Note: the PDK is modified. The flow below ran on ASAP7 with modified .lib files, in which the cells' delays, pin capacitances and power were randomly rescaled. The results are therefore not those of the original ASAP7. The other PDK files (.lef, .gds, wire RC) are unchanged.

--- src/rtl/mem_arbiter.sv ---
// mem_arbiter: shares one single-ported synchronous SRAM between the
// instruction-fetch (IM) and data-access (DM) requesters. It serves one request
// at a time and holds the memory controls for WAIT_CYCLES+1 cycles. In the
// following cycle it captures read data and pulses the owner's ack for one
// cycle.
//
// Build option:
//   MEM_ARB_RR_EN  When defined, ties are broken round-robin: the requester
//                  not granted last wins. When undefined, DM always wins a tie.
//
// Ports:
//   clock, reset         system clock; synchronous active-high reset
//   im_req/im_addr       fetch request (held until im_ack)
//   im_rdata/im_ack      fetch data (held between acks) / completion pulse
//   dm_req/dm_write      data request; 1 = store
//   dm_addr/dm_wdata     data address / store data
//   dm_rdata/dm_ack      load data (updated on load acks only) / completion pulse
//   busy                 high whenever the sequencer is not idle
//   mem_enable/read/write, mem_address, mem_in, mem_out   SRAM side
module mem_arbiter #(
  parameter int ADDR_W      = 12,
  parameter int DATA_W      = 32,
  parameter int WAIT_CYCLES = 1
) (
  input  logic              clock,
  input  logic              reset,
  input  logic              im_req,
  input  logic [ADDR_W-1:0] im_addr,
  output logic [DATA_W-1:0] im_rdata,
  output logic              im_ack,
  input  logic              dm_req,
  input  logic              dm_write,
  input  logic [ADDR_W-1:0] dm_addr,
  input  logic [DATA_W-1:0] dm_wdata,
  output logic [DATA_W-1:0] dm_rdata,
  output logic              dm_ack,
  output logic              busy,
  output logic              mem_enable,
  output logic              mem_read,
  output logic              mem_write,
  output logic [ADDR_W-1:0] mem_address,
  output logic [DATA_W-1:0] mem_in,
  input  logic [DATA_W-1:0] mem_out
);

  typedef enum logic [1:0] {IDLE, ACCESS, DONE} state_t;

  state_t            state;
  logic [3:0]        cnt;
  logic              own_dm;   // 1 = current access belongs to DM
  logic              wr;       // latched store flag (always 0 for IM)
  logic [ADDR_W-1:0] addr_q;
  logic [DATA_W-1:0] wdata_q;
  logic              pick_dm;  // arbitration result for this cycle

`ifdef MEM_ARB_RR_EN
  logic last_dm;  // last grant went to DM; reset value makes IM win the first tie

  assign pick_dm = dm_req && (!im_req || !last_dm);

  always_ff @(posedge clock) begin
    if (reset)
      last_dm <= 1'b1;
    else if (state == IDLE && (im_req || dm_req))
      last_dm <= pick_dm;
  end
`else
  assign pick_dm = dm_req;
`endif

  // Latched values stay stable through every ACCESS cycle.
  assign mem_address = addr_q;
  assign mem_in      = wdata_q;

  always_ff @(posedge clock) begin
    if (reset) begin
      state      <= IDLE;
      cnt        <= '0;
      own_dm     <= 1'b0;
      wr         <= 1'b0;
      addr_q     <= '0;
      wdata_q    <= '0;
      busy       <= 1'b0;
      mem_enable <= 1'b0;
      mem_read   <= 1'b0;
      mem_write  <= 1'b0;
      im_ack     <= 1'b0;
      dm_ack     <= 1'b0;
      im_rdata   <= '0;
      dm_rdata   <= '0;
    end else begin
      im_ack <= 1'b0;
      dm_ack <= 1'b0;
      case (state)
        IDLE: begin
          if (im_req || dm_req) begin
            own_dm     <= pick_dm;
            wr         <= pick_dm && dm_write;
            addr_q     <= pick_dm ? dm_addr : im_addr;
            wdata_q    <= pick_dm ? dm_wdata : '0;
            cnt        <= 4'(WAIT_CYCLES);
            busy       <= 1'b1;
            mem_enable <= 1'b1;
            mem_read   <= !(pick_dm && dm_write);
            mem_write  <= pick_dm && dm_write;
            state      <= ACCESS;
          end
        end
        ACCESS: begin
          if (cnt == 4'd0) begin
            // mem_out is valid at the end of the last ACCESS cycle.
            mem_enable <= 1'b0;
            mem_read   <= 1'b0;
            mem_write  <= 1'b0;
            if (!wr) begin
              if (own_dm) dm_rdata <= mem_out;
              else        im_rdata <= mem_out;
            end
            if (own_dm) dm_ack <= 1'b1;
            else        im_ack <= 1'b1;
            state <= DONE;
          end else begin
            cnt <= cnt - 4'd1;
          end
        end
        DONE: begin
          busy  <= 1'b0;
          state <= IDLE;
        end
        default: state <= IDLE;
      endcase
    end
  end

endmodule

--- config.mk ---
export PLATFORM = asap7
export DESIGN_NAME = mem_arbiter
export DESIGN_NICKNAME = d
export VERILOG_FILES = /design/src/rtl/mem_arbiter.sv
export SDC_FILE = /design/constraint.sdc
export NUM_CORES = 1
export LEC_CHECK = 0
export ABC_CLOCK_PERIOD_IN_PS = 600
export BC_NLDM_LIB_FILES = /design/modified/asap7sc7p5t_AO_RVT_FF_nldm_211120.lib /design/modified/asap7sc7p5t_INVBUF_RVT_FF_nldm_220122.lib /design/modified/asap7sc7p5t_OA_RVT_FF_nldm_211120.lib /design/modified/asap7sc7p5t_SIMPLE_RVT_FF_nldm_211120.lib /design/modified/asap7sc7p5t_SEQ_RVT_FF_nldm_220123.lib
export BUFFER_PORTS_ARGS = -buffer_cell BUFx2_ASAP7_75t_R
export CORE_MARGIN = 1
export CORE_UTILIZATION = 45
export CORNER = BC
export CTS_BUF_LIST = BUFx4_ASAP7_75t_R
export CTS_CLUSTER_DIAMETER = 8
export DETAILED_ROUTE_END_ITERATION = 10
export PLACE_DENSITY = 0.74
export SLEW_MARGIN = 25
export SYNTH_ARGS = -nofsm -noshare
export SYNTH_HDL_FRONTEND = slang
export SYNTH_SLANG_ARGS = --single-unit
--- constraint.sdc ---
# times in ps, capacitances in fF
create_clock -name clock -period 600 [get_ports clock]
set_clock_uncertainty 5 [all_clocks]
set_input_delay 150 -clock clock [delete_from_list [all_inputs] [get_ports clock]]
set_output_delay 150 -clock clock [all_outputs]
set_load 1 [all_outputs]
--- asap7_excerpts/config.mk ---
# From asap7/config.mk (excerpt)
# A value set with ?= is a default, which the design's own settings replace.
export DONT_USE_CELLS          = *x1p*_ASAP7* *xp*_ASAP7*
export DONT_USE_CELLS          += SDF* ICG*
export IO_PLACER_H             ?= M4
export IO_PLACER_V             ?= M5
export PLACE_DENSITY ?= 0.60
export MIN_ROUTING_LAYER       ?= M2
export MIN_CLK_ROUTING_LAYER   ?= M4
export MAX_ROUTING_LAYER       ?= M7
--- asap7_excerpts/tech.lef ---
# From asap7/lef/asap7_tech_1x_201209.lef (excerpt)
LAYER M1
  TYPE ROUTING ;
  DIRECTION VERTICAL ;
  PITCH 0.036 ;
  WIDTH 0.018 ;
END M1
LAYER M2
  TYPE ROUTING ;
  DIRECTION HORIZONTAL ;
  WIDTH 0.018 ;
  PITCH 0.045 0.036 ;
END M2
LAYER M3
  TYPE ROUTING ;
  DIRECTION VERTICAL ;
  PITCH 0.036 ;
  WIDTH 0.018 ;
END M3
LAYER M4
  TYPE ROUTING ;
  DIRECTION HORIZONTAL ;
  PITCH 0.048 ;
  WIDTH 0.024 ;
END M4
LAYER M5
  TYPE ROUTING ;
  DIRECTION VERTICAL ;
  PITCH 0.048 ;
  WIDTH 0.024 ;
END M5
LAYER M6
  TYPE ROUTING ;
  DIRECTION HORIZONTAL ;
  PITCH 0.064 ;
  WIDTH 0.032 ;
END M6
LAYER M7
  TYPE ROUTING ;
  DIRECTION VERTICAL ;
  PITCH 0.064 ;
  WIDTH 0.032 ;
  TYPE ROUTING ;
  DIRECTION VERTICAL ;
END M7
# From asap7/lef/asap7sc7p5t_28_R_1x_220121a.lef (excerpt)
SITE asap7sc7p5t
  CLASS CORE ;
  SIZE 0.054 BY 0.270 ;
END asap7sc7p5t
--- asap7_excerpts/setRC.tcl ---
# From asap7/setRC.tcl (excerpt)
# Resistance in kohm and capacitance in fF, per um of wire. Final timing uses extracted values instead.
set_layer_rc -layer M2 -resistance 4.62311E-02 -capacitance 1.84542E-01
set_layer_rc -layer M3 -resistance 3.63251E-02 -capacitance 1.53955E-01
set_layer_rc -layer M4 -resistance 2.03083E-02 -capacitance 1.89434E-01
set_layer_rc -layer M5 -resistance 1.93005E-02 -capacitance 1.71593E-01
set_layer_rc -layer M6 -resistance 1.18619E-02 -capacitance 1.76146E-01
set_layer_rc -layer M7 -resistance 1.25311E-02 -capacitance 1.47030E-01
set_wire_rc -signal -resistance 3.23151E-02 -capacitance 1.73323E-01
set_wire_rc -clock -resistance 5.13971E-02 -capacitance 1.44549E-01
--- asap7_excerpts/modified/cells.lib ---
/* Modified .lib (not the original ASAP7 values) */
/* An excerpt, not the whole library; the values are the modified ones that the flow read. It holds,
   for a selection of cell families, the type with the most instances after synthesis of run 1. Some
   cells of the worst setup path after layout of run 1 are included. Delay tables are given for some
   arcs of that path, cut to the rows and columns near its slews and loads. The other tables are
   samples, cut to their first index points. Units and nominal conditions, the same in each file,
   are given once. Other cells, attributes and tables are omitted. */
/* /design/modified/asap7sc7p5t_AO_RVT_FF_nldm_211120.lib (modified) */
library (asap7sc7p5t_AO_RVT_FF_nldm_211120) {
  delay_model : table_lookup;
  capacitive_load_unit (1,ff);
  leakage_power_unit : "1pW";
  time_unit : "1ps";
  voltage_unit : "1V";
  nom_voltage : 0.77;
  lu_table_template (delay_template_7x7_x1) {
    variable_1 : input_net_transition;
    variable_2 : total_output_net_capacitance;
  }
  cell (AO32x1_ASAP7_75t_R) {
    area : 0.11664;
    leakage_power () {
      value : 37.2827;
    }
    pin (Y) {
      direction : output;
      function : "(A1 * A2 * A3) + (B1 * B2)";
      max_capacitance : 46.08;
      timing () {
        related_pin : "A1";
        timing_sense : positive_unate;
        timing_type : combinational;
        cell_rise (delay_template_7x7_x1) {
          index_1 ("5, 10");
          index_2 ("0.72, 1.44, 2.88");
          values ( \
            "23.6974, 27.4792, 33.9215", \
            "25.6108, 29.3844, 35.8379" \
          );
        }
      }
    }
    pin (A1) {
      direction : input;
      capacitance : 0.633764;
      rise_capacitance : 0.628178;
      fall_capacitance : 0.633764;
    }
    pin (A2) {
      direction : input;
      capacitance : 0.5355;
      rise_capacitance : 0.5355;
      fall_capacitance : 0.531682;
    }
    pin (A3) {
      direction : input;
      capacitance : 0.589891;
      rise_capacitance : 0.589891;
      fall_capacitance : 0.585768;
    }
    pin (B1) {
      direction : input;
      capacitance : 0.553936;
      rise_capacitance : 0.553081;
      fall_capacitance : 0.553936;
    }
    pin (B2) {
      direction : input;
      capacitance : 0.505121;
      rise_capacitance : 0.505121;
      fall_capacitance : 0.499269;
    }
  }
}
/* /design/modified/asap7sc7p5t_INVBUF_RVT_FF_nldm_220122.lib (modified) */
library (asap7sc7p5t_INVBUF_RVT_FF_nldm_211120) {
  lu_table_template (delay_template_7x7_x1) {
    variable_1 : input_net_transition;
    variable_2 : total_output_net_capacitance;
  }
  power_lut_template (power_template_7x7_x1) {
    variable_1 : input_transition_time;
    variable_2 : total_output_net_capacitance;
  }
  cell (BUFx2_ASAP7_75t_R) {
    area : 0.0729;
    leakage_power () {
      value : 75.6714;
    }
    pin (Y) {
      direction : output;
      function : "A";
      max_capacitance : 92.16;
    }
    pin (A) {
      direction : input;
      capacitance : 0.727073;
      rise_capacitance : 0.727073;
      fall_capacitance : 0.72665;
    }
  }
  cell (BUFx3_ASAP7_75t_R) {
    area : 0.08748;
    pin (Y) {
      direction : output;
      function : "A";
      max_capacitance : 92.16;
      timing () {
        related_pin : "A";
        timing_sense : positive_unate;
        timing_type : combinational;
        cell_fall (delay_template_7x7_x1) {
          index_1 ("10, 20, 40");
          index_2 ("23.04, 46.08");
          values ( \
            "33.5999, 52.4", \
            "36.8456, 55.6258", \
            "42.0645, 60.8546" \
          );
        }
      }
    }
    pin (A) {
      direction : input;
      capacitance : 0.873826;
      rise_capacitance : 0.873641;
      fall_capacitance : 0.873826;
    }
  }
  cell (INVx1_ASAP7_75t_R) {
    area : 0.04374;
    leakage_power () {
      value : 13.3726;
    }
    pin (Y) {
      direction : output;
      function : "!A";
      max_capacitance : 46.08;
      internal_power () {
        related_pin : "A";
        rise_power (power_template_7x7_x1) {
          index_1 ("5, 10, 20");
          index_2 ("0.72, 1.44, 2.88");
          values ( \
            "0.168603, 0.173646, 0.177783", \
            "0.162336, 0.165371, 0.168442", \
            "0.164525, 0.165711, 0.1667" \
          );
        }
      }
    }
    pin (A) {
      direction : input;
      capacitance : 0.820459;
      rise_capacitance : 0.820414;
      fall_capacitance : 0.820459;
    }
  }
  cell (INVx3_ASAP7_75t_R) {
    area : 0.0729;
    pin (Y) {
      direction : output;
      function : "!A";
      max_capacitance : 92.16;
      timing () {
        related_pin : "A";
        timing_sense : negative_unate;
        timing_type : combinational;
        cell_fall (delay_template_7x7_x1) {
          index_1 ("80, 160");
          index_2 ("1.44, 2.88, 5.76");
          values ( \
            "14.7504, 20.8915, 30.563", \
            "17.2941, 25.4948, 38.2858" \
          );
        }
      }
    }
    pin (A) {
      direction : input;
      capacitance : 2.35134;
      rise_capacitance : 2.3504;
      fall_capacitance : 2.35134;
    }
  }
}
/* /design/modified/asap7sc7p5t_OA_RVT_FF_nldm_211120.lib (modified) */
library (asap7sc7p5t_OA_RVT_FF_nldm_211120) {
  lu_table_template (delay_template_7x7_x1) {
    variable_1 : input_net_transition;
    variable_2 : total_output_net_capacitance;
  }
  power_lut_template (power_template_7x7_x1) {
    variable_1 : input_transition_time;
    variable_2 : total_output_net_capacitance;
  }
  cell (OA211x2_ASAP7_75t_R) {
    area : 0.11664;
    leakage_power () {
      value : 64.8233;
    }
    pin (Y) {
      direction : output;
      function : "(A1 * B * C) + (A2 * B * C)";
      max_capacitance : 92.16;
      timing () {
        related_pin : "A2";
        timing_sense : positive_unate;
        timing_type : combinational;
        cell_rise (delay_template_7x7_x1) {
          index_1 ("160, 320");
          index_2 ("1.44, 2.88, 5.76");
          values ( \
            "65.493, 70.6244, 78.81", \
            "77.9856, 83.9442, 92.8119" \
          );
        }
      }
      internal_power () {
        related_pin : "C";
        when : "(!A1 * A2 * B)";
        rise_power (power_template_7x7_x1) {
          index_1 ("5, 10");
          index_2 ("1.44, 2.88");
          values ( \
            "0.261221, 0.26805", \
            "0.258798, 0.265396" \
          );
        }
      }
    }
    pin (A1) {
      direction : input;
      capacitance : 0.768456;
      rise_capacitance : 0.762027;
      fall_capacitance : 0.768456;
    }
    pin (A2) {
      direction : input;
      capacitance : 0.809995;
      rise_capacitance : 0.809495;
      fall_capacitance : 0.809995;
    }
    pin (B) {
      direction : input;
      capacitance : 0.620564;
      rise_capacitance : 0.620564;
      fall_capacitance : 0.611013;
    }
    pin (C) {
      direction : input;
      capacitance : 0.635111;
      rise_capacitance : 0.635111;
      fall_capacitance : 0.623582;
    }
  }
}
/* /design/modified/asap7sc7p5t_SIMPLE_RVT_FF_nldm_211120.lib (modified) */
library (asap7sc7p5t_SIMPLE_RVT_FF_nldm_250407) {
  lu_table_template (delay_template_7x7) {
    variable_1 : input_net_transition;
    variable_2 : total_output_net_capacitance;
  }
  cell (AND4x1_ASAP7_75t_R) {
    area : 0.10206;
    cell_leakage_power : 35.2924;
    leakage_power () {
      value : 35.2924;
    }
    pin (Y) {
      direction : output;
      function : "(A * B * C * D)";
      max_capacitance : 46.08;
      timing () {
        related_pin : "A";
        timing_sense : positive_unate;
        timing_type : combinational;
        cell_rise (delay_template_7x7) {
          index_1 ("5, 10, 20");
          index_2 ("0.72, 1.44");
          values ( \
            "27.219, 31.345", \
            "28.8744, 32.9985", \
            "32.5798, 36.6852" \
          );
        }
      }
    }
    pin (A) {
      direction : input;
      capacitance : 0.940354;
      rise_capacitance : 0.938635;
      fall_capacitance : 0.940354;
    }
    pin (B) {
      direction : input;
      capacitance : 0.877818;
      rise_capacitance : 0.877818;
      fall_capacitance : 0.862742;
    }
    pin (C) {
      direction : input;
      capacitance : 0.875319;
      rise_capacitance : 0.875319;
      fall_capacitance : 0.858904;
    }
    pin (D) {
      direction : input;
      capacitance : 0.90098;
      rise_capacitance : 0.90098;
      fall_capacitance : 0.883523;
    }
  }
  cell (NAND2x1_ASAP7_75t_R) {
    area : 0.08748;
    cell_leakage_power : 49.6555;
    leakage_power () {
      value : 49.6555;
    }
    pin (Y) {
      direction : output;
      function : "(!A) + (!B)";
      max_capacitance : 46.08;
      timing () {
        related_pin : "A";
        timing_sense : negative_unate;
        timing_type : combinational;
        cell_rise (delay_template_7x7) {
          index_1 ("5, 10, 20");
          index_2 ("0.72, 1.44");
          values ( \
            "9.22838, 11.6111", \
            "11.1788, 13.5758", \
            "14.6302, 17.4822" \
          );
        }
      }
    }
    pin (A) {
      direction : input;
      capacitance : 1.24083;
      rise_capacitance : 1.24083;
      fall_capacitance : 1.20211;
    }
    pin (B) {
      direction : input;
      capacitance : 1.24263;
      rise_capacitance : 1.24078;
      fall_capacitance : 1.24263;
    }
  }
  cell (NOR2x1_ASAP7_75t_R) {
    area : 0.08748;
    cell_leakage_power : 18.8079;
    leakage_power () {
      value : 18.8079;
    }
    pin (Y) {
      direction : output;
      function : "(!A * !B)";
      max_capacitance : 46.08;
      timing () {
        related_pin : "B";
        timing_sense : negative_unate;
        timing_type : combinational;
        cell_rise (delay_template_7x7) {
          index_1 ("20, 40, 80");
          index_2 ("11.52, 23.04, 46.08");
          values ( \
            "39.8142, 70.1718, 130.786", \
            "46.4694, 76.7715, 137.433", \
            "59.2647, 90.2422, 150.79" \
          );
        }
      }
    }
    pin (A) {
      direction : input;
      capacitance : 1.05676;
      rise_capacitance : 1.02117;
      fall_capacitance : 1.05676;
    }
    pin (B) {
      direction : input;
      capacitance : 1.07106;
      rise_capacitance : 1.07106;
      fall_capacitance : 1.06916;
    }
  }
  cell (OR3x1_ASAP7_75t_R) {
    area : 0.08748;
    cell_leakage_power : 64.798;
    leakage_power () {
      value : 64.798;
    }
    pin (Y) {
      direction : output;
      function : "(A) + (B) + (C)";
      max_capacitance : 46.08;
    }
    pin (A) {
      direction : input;
      capacitance : 0.692917;
      rise_capacitance : 0.692917;
      fall_capacitance : 0.691615;
    }
    pin (B) {
      direction : input;
      capacitance : 0.649978;
      rise_capacitance : 0.637548;
      fall_capacitance : 0.649978;
    }
    pin (C) {
      direction : input;
      capacitance : 0.685044;
      rise_capacitance : 0.671153;
      fall_capacitance : 0.685044;
    }
  }
  cell (OR5x1_ASAP7_75t_R) {
    area : 0.11664;
    pin (Y) {
      direction : output;
      function : "(A) + (B) + (C) + (D) + (E)";
      max_capacitance : 46.08;
      timing () {
        related_pin : "B";
        timing_sense : positive_unate;
        timing_type : combinational;
        cell_fall (delay_template_7x7) {
          index_1 ("20, 40");
          index_2 ("0.72, 1.44");
          values ( \
            "34.6295, 38.215", \
            "39.2094, 42.8441" \
          );
        }
      }
    }
    pin (A) {
      direction : input;
      capacitance : 0.60138;
      rise_capacitance : 0.60138;
      fall_capacitance : 0.599362;
    }
    pin (B) {
      direction : input;
      capacitance : 0.553827;
      rise_capacitance : 0.541749;
      fall_capacitance : 0.553827;
    }
    pin (C) {
      direction : input;
      capacitance : 0.551702;
      rise_capacitance : 0.539039;
      fall_capacitance : 0.551702;
    }
    pin (D) {
      direction : input;
      capacitance : 0.552133;
      rise_capacitance : 0.538485;
      fall_capacitance : 0.552133;
    }
    pin (E) {
      direction : input;
      capacitance : 0.595348;
      rise_capacitance : 0.580831;
      fall_capacitance : 0.595348;
    }
  }
}
/* /design/modified/asap7sc7p5t_SEQ_RVT_FF_nldm_220123.lib (modified) */
library (asap7sc7p5t_SEQ_RVT_FF_nldm_220123) {
  lu_table_template (delay_template_7x7) {
    variable_1 : input_net_transition;
    variable_2 : total_output_net_capacitance;
  }
  power_lut_template (passive_power_template_7x1) {
    variable_1 : input_transition_time;
  }
  cell (DFFHQNx1_ASAP7_75t_R) {
    area : 0.2916;
    leakage_power () {
      value : 111.517;
    }
    pin (QN) {
      direction : output;
      function : "IQN";
      max_capacitance : 46.08;
      timing () {
        related_pin : "CLK";
        timing_sense : non_unate;
        timing_type : rising_edge;
        cell_rise (delay_template_7x7) {
          index_1 ("20, 40");
          index_2 ("5.76, 11.52");
          values ( \
            "93.1673, 119.815", \
            "99.3612, 126.009" \
          );
        }
      }
    }
    pin (CLK) {
      direction : input;
      capacitance : 0.777795;
      rise_capacitance : 0.770999;
      fall_capacitance : 0.777795;
      internal_power () {
        when : "(!D * !QN)";
        fall_power (passive_power_template_7x1) {
          index_1 ("5, 10");
          values ( \
            "0.759136, 0.753008" \
          );
        }
      }
    }
    pin (D) {
      direction : input;
      capacitance : 0.925811;
      rise_capacitance : 0.925811;
      fall_capacitance : 0.922691;
    }
    ff (IQN,IQNN) {
      clocked_on : "CLK";
      next_state : "!D";
    }
  }
}
(results with the modified .lib)
==> Cells and area after synthesis of run 1, for the excerpt's cell types <==
{ "synth_cells_by_type": {"columns": ["lib_cell", "n", "total_area_um2"], "rows": [
  ["INVx1", 134, 5.861],
  ["DFFHQNx1", 122, 35.575],
  ["OA211x2", 77, 8.981],
  ["AO32x1", 34, 3.966],
  ["OR3x1", 34, 2.974],
  ["BUFx2", 24, 1.750],
  ["NAND2x1", 16, 1.400],
  ["BUFx3", 11, 0.962],
  ["NOR2x1", 5, 0.437],
  ["AND4x1", 4, 0.408],
  ["OR5x1", 1, 0.117],
  ["INVx3", 1, 0.073],
  ["types not in the excerpt (18)", 79, 8.908],
  ["all cells", 542, 71.413]
]} }

==> Cell delays on the worst setup path of the routed design of run 1 <==
With extracted wires. A load is pins plus wire; the timer also models wire resistance, so a delay can differ from the table's value at that load.
{ "layout_path_start": {"path_type": "register -> register", "launch_clk_at_ps": 61.0} }
{ "layout_path_arcs": {"columns": ["lib_cell", "pins", "edge_in_out", "input_wire_delay_ps", "input_slew_ps", "load_cap_fF", "arc_delay_ps"], "rows": [
  ["DFFHQNx1", "CLK->QN", "rise->rise", 0.0, 20.3, 10.65, 115.4],
  ["INVx3", "A->Y", "rise->fall", 1.3, 121.2, 2.24, 20.0],
  ["OR5x1", "B->Y", "fall->fall", 0.2, 33.1, 1.02, 39.1],
  ["BUFx3", "A->Y", "fall->fall", 0.1, 15.8, 30.20, 36.6],
  ["NOR2x1", "B->Y", "fall->rise", 2.9, 63.1, 30.84, 100.5],
  ["OA211x2", "A2->Y", "rise->rise", 9.9, 204.7, 1.28, 68.3]
]} }
{ "layout_capture": {"arrival_ps": 455.5, "required_time_ps": 635.5, "path_slack_ps": 180.0} }

(results with the modified .lib)
==> flow_summary.ini, run 1 <==
[outcome]
status = finished, final reports clean

[critical_path]
critPathKind = flop to flop
cp-end-kind = flop
crit_slowest_cell = DFFHQNx1
cp.arrival_ps = 456
worstPathRequired_ps = 636
r2r_cells = 5
worstPathMaxFanout = 34
cp-start-kind = flop
crit_chain = INVx3 > OR5x1 > BUFx3 > NOR2x1 > OA211x2
max_stage_delay_ps = 115

[routing]
drt-initial-drc-count = 106
viasPerCell = 6.73
drc = 0
num_vias = 5616
wl_m2_um = 566
drt_wl_total_um = 1590
wire_per_inst_um = 1.90
drt_pass1_iterations = 3
m4_length_um = 223
routed-wl-m3_um = 705
ant_nets = 0

[global_routing]
grt_pass1_wl_um = 2480
overflow = 0
grt_pass1_vias = 5370
grt_usage = 0.0905
grt_start_max_net_pins = 103

[synth]
netlist_instances = 542
netlist_area_sq_um = 71.4
syn_nets = 635
synth_cell_types = 30
yosysWarningCount = 1
yosys_register_bits = 122
syn_area_per_cell_sq_um = 0.132
ys_seq_area_frac = 0.498

[floorplan]
die_width_um = 14.6
die_y_um = 14.6
row_count = 46
initial_core_util = 0.459
ioPinCount = 207
dieArea_sq_um = 213
core_area_sq_um = 156

[flow_run]
cap_violations = 0

[power_and_ir_drop]
p_leak_uw = 0.0397
p_int_uw = 574
power_density_nw_per_um2 = 9500
clockPowerShare = 0.302
p_total_uw = 843
swShare = 0.320
pwr-share-comb = 0.246
p_seq_frac = 0.453
vdd_drop_max_mv = 2.05
p_switching_uw = 270

[timing]
slew_headroom = 0.257
tightest_slew_ps = 238
slew_viol_final = 0
finalCriticalPeriod_ps = 420
finalSetupViolations = 0
fmax_ghz = 2.38
final-hold-violation-count = 0
rsz0062_at_grt = false
tns_ps = 0
post-route-period-util = 0.700

[cts]
cts_tree = built
h-tree-depth = 4
cts_setup_buffers = 0
cts.sinks = 122
root_buffer = BUFx4
cts.path.max_buffers = 2
clk_pin_slew_ps = 21
ctsResizeCount = 0
numCtsBuffers = 17
cts_hold_buffers = 0
clk_latency_ps = 62

[cells_and_area]
num-nets-final = 823
syn_to_final_growth_pct = 24.3
fill_cells = 804
final_layout_size_suffix_gt1_frac = 0.491
utilization = 0.571
fin_area_sq_um = 88.8
diodes = 0

[place]
port_buffers = 206
post_dp_cell_area_sq_um = 85.8
dp_hpwl_um = 1140
gp_congestion = 0.554

[min_path]
whs_path_depth = 1
min_path_type = flop to flop
==> cell type report <==
type                            count  area [sq um]  area share
Clock inverter                     15         0.991      0.0112
Sequential cell                   122          35.6       0.401
Tap cell                           92          2.68      0.0302
Multi-Input combinational cell    241          26.1       0.293
Inverter                          136          6.02      0.0678
Clock buffer                       17          1.74      0.0195
Timing Repair Buffer              212          15.7       0.177
==> Yosys cell counts <==
master    instances  area, sq um
OA211x2          77         8.98
OAI21x1           2        0.233
OR2x6             1        0.175
NAND2x1          16         1.40
AND5x1            1        0.117
BUFx2            24         1.75
AOI21x1           1        0.117
AND2x2            4        0.350
BUFx3            11        0.962
OR5x1             1        0.117
INVx3             1       0.0729
AOI211x1         13         2.27
NAND2x2           1        0.146
OR4x1             1        0.102
NOR2x1            5        0.437
DFFHQNx1        122         35.6
INVx2             1       0.0583
OR2x2            33         2.89
BUFx4f            3        0.350
AND4x1            4        0.408
OR3x1            34         2.97
AND4x2            1        0.117
AND2x4            1        0.146
AO221x1           2        0.292
AND3x1            4        0.350
INVx1           134         5.86
BUFx6f            5        0.729
OA21x2            2        0.204
AO21x1            3        0.262
AO32x1           34         3.97
==> per-stage QoR <==
stage	hold slack (ps)	std cells	setup slack (ps)
after floorplan	64.5	542	265
after global placement	66.3	801	171
after detailed placement	66.0	801	164
after CTS	67.7	833	183
after global routing	69.5	835	164
final	66.7	835	180
==> final timing paths <==
path / from / to / slack (ps)
max: state[1] / dm_rdata[12] / 180
min reg2reg: mem_address[4] / mem_address[4] / 67
max reg2reg: state[1] / dm_rdata[12] / 180
min: mem_address[4] / mem_address[4] / 67
==> state kept, by name, summed over array words and instances (netlist names), 2 cells and up <==
register / count
state: 2
mem_in: 32
im_rdata: 32
dm_rdata: 32
cnt: 4
mem_address: 12
==> kinds of logic after synthesis <==
family / Yosys count / synth area share
AOI/OAI and AO/OA: 134 / 0.229
buffers and inverters: 179 / 0.137
DFF: 122 / 0.498
and+or+nand+nor: 107 / 0.136
==> cell usage in the layout, fill, tap and decap left out, drive strengths merged, types with 2 or more instances in the layout <==
cell and n:
AO221 2, AO21 3, DFFHQN 122, AND2 5, BUF 229, OR3 34, OAI21 2, INV 151
OA211 77, AND3 4, OR2 34, AND4 5, OA21 2, AOI211 13, NOR2 5, NAND2 17
AO32 34
==> per-layer routing <==
| layer | track usage | vias up | share of wire |
|---|---|---|---|
| M7 | 0 | - | 0 |
| M3 | 0.165 | 429 | 0.44 |
| M5 | 0.0376 | 0 | 0.060 |
| M4 | 0.0533 | 111 | 0.14 |
| M1 | - | 2186 | - |
| M6 | 0 | 0 | 0 |
| M2 | 0.191 | 2890 | 0.36 |
==> power by group through the flow <==
stage	logic, uW	registers (uW)	clock network (uW)
after floorplan	153	393	0
after global placement	204	394	0
after detailed placement	206	395	0
after CTS	207	382	258
after global routing	216	383	267
final	207	382	254
==> critical path, delay by kind of cell (launching register included) <==
kind | cells | cell delay (ps)
AO/OA/AOI/OAI | 1 | 68
buffers and inverters | 2 | 57
flip-flops | 1 | 115
AND/OR/NAND/NOR | 2 | 140
Power figures use the tool's default switching activity.
==> inputs of run 2 (changes only) <==
ABC_CLOCK_PERIOD_IN_PS = 400   (was 600)
clock period = 400 ps   (was 600 ps; I/O delays follow)
(results with the modified .lib)
==> run 2 against run 1 <==
Compared with the run above:
- via count shrank 1.8%
- total power is 50% higher
- register-to-register slack got worse by 140 ps
- critical path depth did not move
- first-iteration DRC count grew 35%
- critical path type unchanged
- clock power increased by 50%
- final cell count grew 0.72%
==> flow_summary.ini, run 2 (same netlist as run 1, synthesis figures left out) <==
[timing]
fmax_ghz = 2.78
finalHoldWorstSlack_ps = 42.4
post-route-period-util = 0.901
finalSetupViolations = 0
tightest_slew_ps = 156
final-hold-violation-count = 0
tns_ps = 0
slew_viol_final = 0
finalCriticalPeriod_ps = 360
rsz0062_at_grt = false
slew_headroom = 0.513

[place]
port_buffers = 206
dp.cells = 809
gp_congestion = 0.566
dp_hpwl_um = 1180

[floorplan]
core_area_sq_um = 156
initial_core_util = 0.459
ioPinCount = 207
dieArea_sq_um = 213
die_y_um = 14.6
row_count = 46
die_width_um = 14.6

[routing]
ant_nets = 0
wire_per_inst_um = 1.89
drt-initial-drc-count = 143
num_vias = 5516
drt_pass1_iterations = 4
drc = 0
drt_wl_total_um = 1590
viasPerCell = 6.56

[critical_path]
r2r_cells = 5
cp.arrival_ps = 399
reg2reg_slack_ps = 40
timing.rr.start = cnt[2]
rr_endpoint = dm_rdata[20]
critPathKind = flop to flop
setup.worst_path.start = cnt[2]
crit_slowest_cell = DFFHQNx1
worstPathRequired_ps = 438
worst-path-stages = 5
crit_end = dm_rdata[20]
crit_chain = NAND2x1 > OR5x1 > NOR2x1 > BUFx3 > OA211x2
max_stage_delay_ps = 92
cp-end-kind = flop
worstPathMaxFanout = 24
cp-start-kind = flop
crit_family = simple AND/OR/NAND/NOR gates
critPathBufInv = 1

[cts]
clk_latency_ps = 61
h-tree-depth = 4
clk_pin_slew_ps = 21
ctsResizeCount = 0
root_buffer = BUFx4
cts.sinks = 122
cts_setup_buffers = 0
numCtsBuffers = 17
cts_tree = built
cts_hold_buffers = 0
cts.path.max_buffers = 2

[global_routing]
grt_usage = 0.0916
grt_pass1_wl_um = 2530
grt_start_max_net_pins = 37
overflow = 0
grt_pass1_vias = 5471

[power_and_ir_drop]
swShare = 0.319
p_int_uw = 863
p_seq_frac = 0.451
p_leak_uw = 0.0400
vdd_drop_max_mv = 3.89
clockPowerShare = 0.301
power_density_nw_per_um2 = 14200
p_switching_uw = 405
pwr-share-comb = 0.248

[min_path]
min_path_type = input pin to flop

[flow_run]
cap_violations = 0

[cells_and_area]
syn_to_final_growth_pct = 25.0
diodes = 0
layout_common_cells = 206 x BUFx2, 136 x INVx1, 122 x DFFHQNx1
final_common_cell = BUFx2
num-nets-final = 829
stdcell_count = 841
final_layout_size_suffix_gt1_frac = 0.494

[outcome]
status = finished, final reports clean
[run 2: cell types whose count changed in the layout (fill, tap and decap cells not counted), sizes merged]
cell,delta
BUF,+6
[run 2: worst reg2reg max path: stages, from the launching register on]
cell,delay (ps)
DFFHQNx1,92
NAND2x1,26
OR5x1,71
NOR2x1,48
BUFx3,43
OA211x2,58
[run 2: how the worst min path moves through the flow]
stage	start	to	slack, ps	depth (start not counted)
floorplan	mem_address[0]	mem_address[0]	65	1
global placement	mem_address[10]	mem_address[10]	66	1
detailed placement	mem_address[6]	mem_address[6]	66	1
CTS	dm_wdata[28]	mem_in[28]	41	2
global route	dm_wdata[28]	mem_in[28]	38	2
finish	dm_wdata[27]	mem_in[27]	42	2
[run 2: per-stage QoR]
stage / setup slack (ps) / power (uW) / util / instance area (sq um)
floorplan: 112 / 818 / - / 71.4
global placement: 56.3 / 902 / 0.556 / 86.5
detailed placement: 47.9 / 905 / 0.556 / 86.5
CTS: 44.9 / 1270 / 0.574 / 89.2
global route: 30.2 / 1300 / 0.574 / 89.2
finish: 39.8 / 1270 / 0.574 / 89.2
[run 2: final cells by class]
type / count / area [sq um]
inverters: 136 / 6.02
repair buffers: 218 / 16.2
flip-flops and latches: 122 / 35.6
multi-input cells: 241 / 26.1
clock inverters: 15 / 0.991
fillers: 790 / 66.4
well taps: 92 / 2.68
clock buffers: 17 / 1.74
[run 2: routing by layer]
metal / share of wire / up-vias / GRT usage / wire length, um
M1: - / 2198 / - / -
M2: 0.36 / 2798 / 0.191 / 572
M7: 0 / - / 0 / 0
M5: 0.055 / 0 / 0.0362 / 87
M4: 0.13 / 119 / 0.0514 / 211
M6: 0 / 0 / 0 / 0
M3: 0.45 / 401 / 0.172 / 720
[run 2: power by group through the flow]
| stage | sequential (uW) | clock (uW) | combinational [uW] |
|---|---|---|---|
| 2_1_floorplan | 589 | 0 | 229 |
| 3_3_place_gp | 591 | 0 | 311 |
| 3_5_place_dp | 591 | 0 | 314 |
| 4_1_cts | 572 | 386 | 315 |
| 5_1_grt | 574 | 400 | 328 |
| 6_report | 572 | 382 | 314 |
==> inputs of run 3 (changes only) <==
PLACE_DENSITY = 0.76   (was 0.74)
(results with the modified .lib)
==> run 3 against run 2 <==
Compared with the run above:
- final cell count decreased by 0.48%
- critical path depth decreased by 1
- sequential share of layout area increased by 0.13 points
- hold slack improved by 0.61 ps
- non-clock buffer count unchanged
- first-iteration DRC count increased by 25%
- wire length increased by 3.3%
- combinational power about the same
- via count increased by 1.5%
- worst setup slack improved by 21 ps
- total power decreased by 1.9%
- global-route usage increased by 0.25 points
- critical endpoint is now im_rdata[19]
==> flow_summary.ini, run 3 (same netlist as run 1, synthesis figures left out) <==
[cells_and_area]
multi_input_area_sq_um = 26.1
fill_cells = 840
final_common_cell = BUFx2
diodes = 0
register_area_sq_um = 35.6
layout_common_cells = 206 x BUFx2, 137 x INVx1, 122 x DFFHQNx1
syn_to_final_growth_pct = 24.6
num-nets-final = 829
final_layout_size_suffix_gt1_frac = 0.490

[routing]
ant_nets = 0
viasPerCell = 6.69
drc = 0
drt_pass1_iterations = 4
drt_wl_total_um = 1640
drt-initial-drc-count = 179
wire_per_inst_um = 1.96
num_vias = 5601

[cts]
cts.sinks = 122
cts_hold_buffers = 0
h-tree-depth = 4
cts_setup_buffers = 0
clk_latency_ps = 61
clk_pin_slew_ps = 20
ctsResizeCount = 0
cts.path.max_buffers = 2
numCtsBuffers = 17
cts_tree = built
root_buffer = BUFx4

[global_routing]
use_m2 = 0.191
grt_usage = 0.0941
grt_pass1_vias = 5522
m3_usage = 0.181
m4_usage = 0.0538
overflow = 0
grt_start_max_net_pins = 37
gr-max-usage-layer = M2
grt_pass1_wl_um = 2560

[place]
gp_congestion = 0.577
port_buffers = 206
dp_hpwl_um = 1230

[floorplan]
ioPinCount = 207
dieArea_sq_um = 213
die_width_um = 14.6
core_area_sq_um = 156
row_count = 46
die_y_um = 14.6
initial_core_util = 0.459

[critical_path]
cp.arrival_ps = 377
timing.rr.start = state[0]
cp-start-kind = flop
reg2reg_slack_ps = 61
worstPathMaxFanout = 32
rr_endpoint = im_rdata[19]
cp-end-kind = flop
r2r_cells = 4
critPathKind = flop to flop
worstPathRequired_ps = 438

[timing]
slew_headroom = 0.481
tns_ps = 0
rsz0062_at_grt = false
fmax_ghz = 2.95
final-hold-violation-count = 0
post-route-period-util = 0.848
finalCriticalPeriod_ps = 339
finalSetupViolations = 0
tightest_slew_ps = 166
slew_viol_final = 0

[power_and_ir_drop]
power_density_nw_per_um2 = 14000
p_leak_uw = 0.0400
p_total_uw = 1240
vdd_drop_max_mv = 2.92

[min_path]
min_path_type = input pin to flop
hold_start = dm_wdata[13]
whs_path_depth = 2
hold_path_end = mem_in[13]

[outcome]
status = finished, final reports clean

[flow_run]
cap_violations = 0
-- run 3: changes by cell type in the layout (fill, tap and decap cells not counted) --
cell	delta
INVx1	+1
INVx3	-3
INVx4	-2
BUFx6f	+1
BUFx3	-1
-- run 3: report_power, final --
group	switching, uW	internal [uW]	total (uW)
combinational	150	165	316
sequential	21.6	550	572
clock	215	141	356
-- run 3: metrics by stage --
step                      hold WS [ps]  setup WS, ps   util  std cells  area [sq um]
final                             43.0          60.9  0.572        837          89.0
after CTS                         41.8          63.5  0.572        837          89.0
after floorplan                   64.5           112      -        542          71.4
after global placement            66.5          70.0  0.556        809          86.6
after detailed placement          66.1          67.4  0.556        809          86.6
after global routing              38.7          52.0  0.572        837          89.0
-- run 3: critical path: stages, from the launching register on --
cell and delay, ps:
DFFHQNx1 97, INVx2 46, AND4x2 96, OR2x2 33
OA211x2 34
-- run 3: worst max-delay path by stage --
stage	start	end	slack, ps	cells after the start
after floorplan	state[0]	im_rdata[0]	112	5
after global placement	state[0]	im_rdata[22]	70	4
after detailed placement	state[0]	im_rdata[18]	67	4
after CTS	state[0]	im_rdata[5]	64	4
after global routing	state[0]	im_rdata[5]	52	4
final	state[0]	im_rdata[19]	61	4
-- run 3: cell type report --
cell class	instances	area share
tap	92	0.0302
multi-input combinational	241	0.293
inverter	136	0.0677
timing repair buffer	218	0.183
clock buffer	17	0.0195
clock inverter	11	0.00721
sequential	122	0.400
-- run 3: metal layers --
metal,share of wire,up-vias,wire (um)
M1,-,2194,-
M6,0,0,0
M3,0.46,423,763
M4,0.13,114,210
M2,0.35,2870,578
M5,0.056,0,92
M7,0,-,0
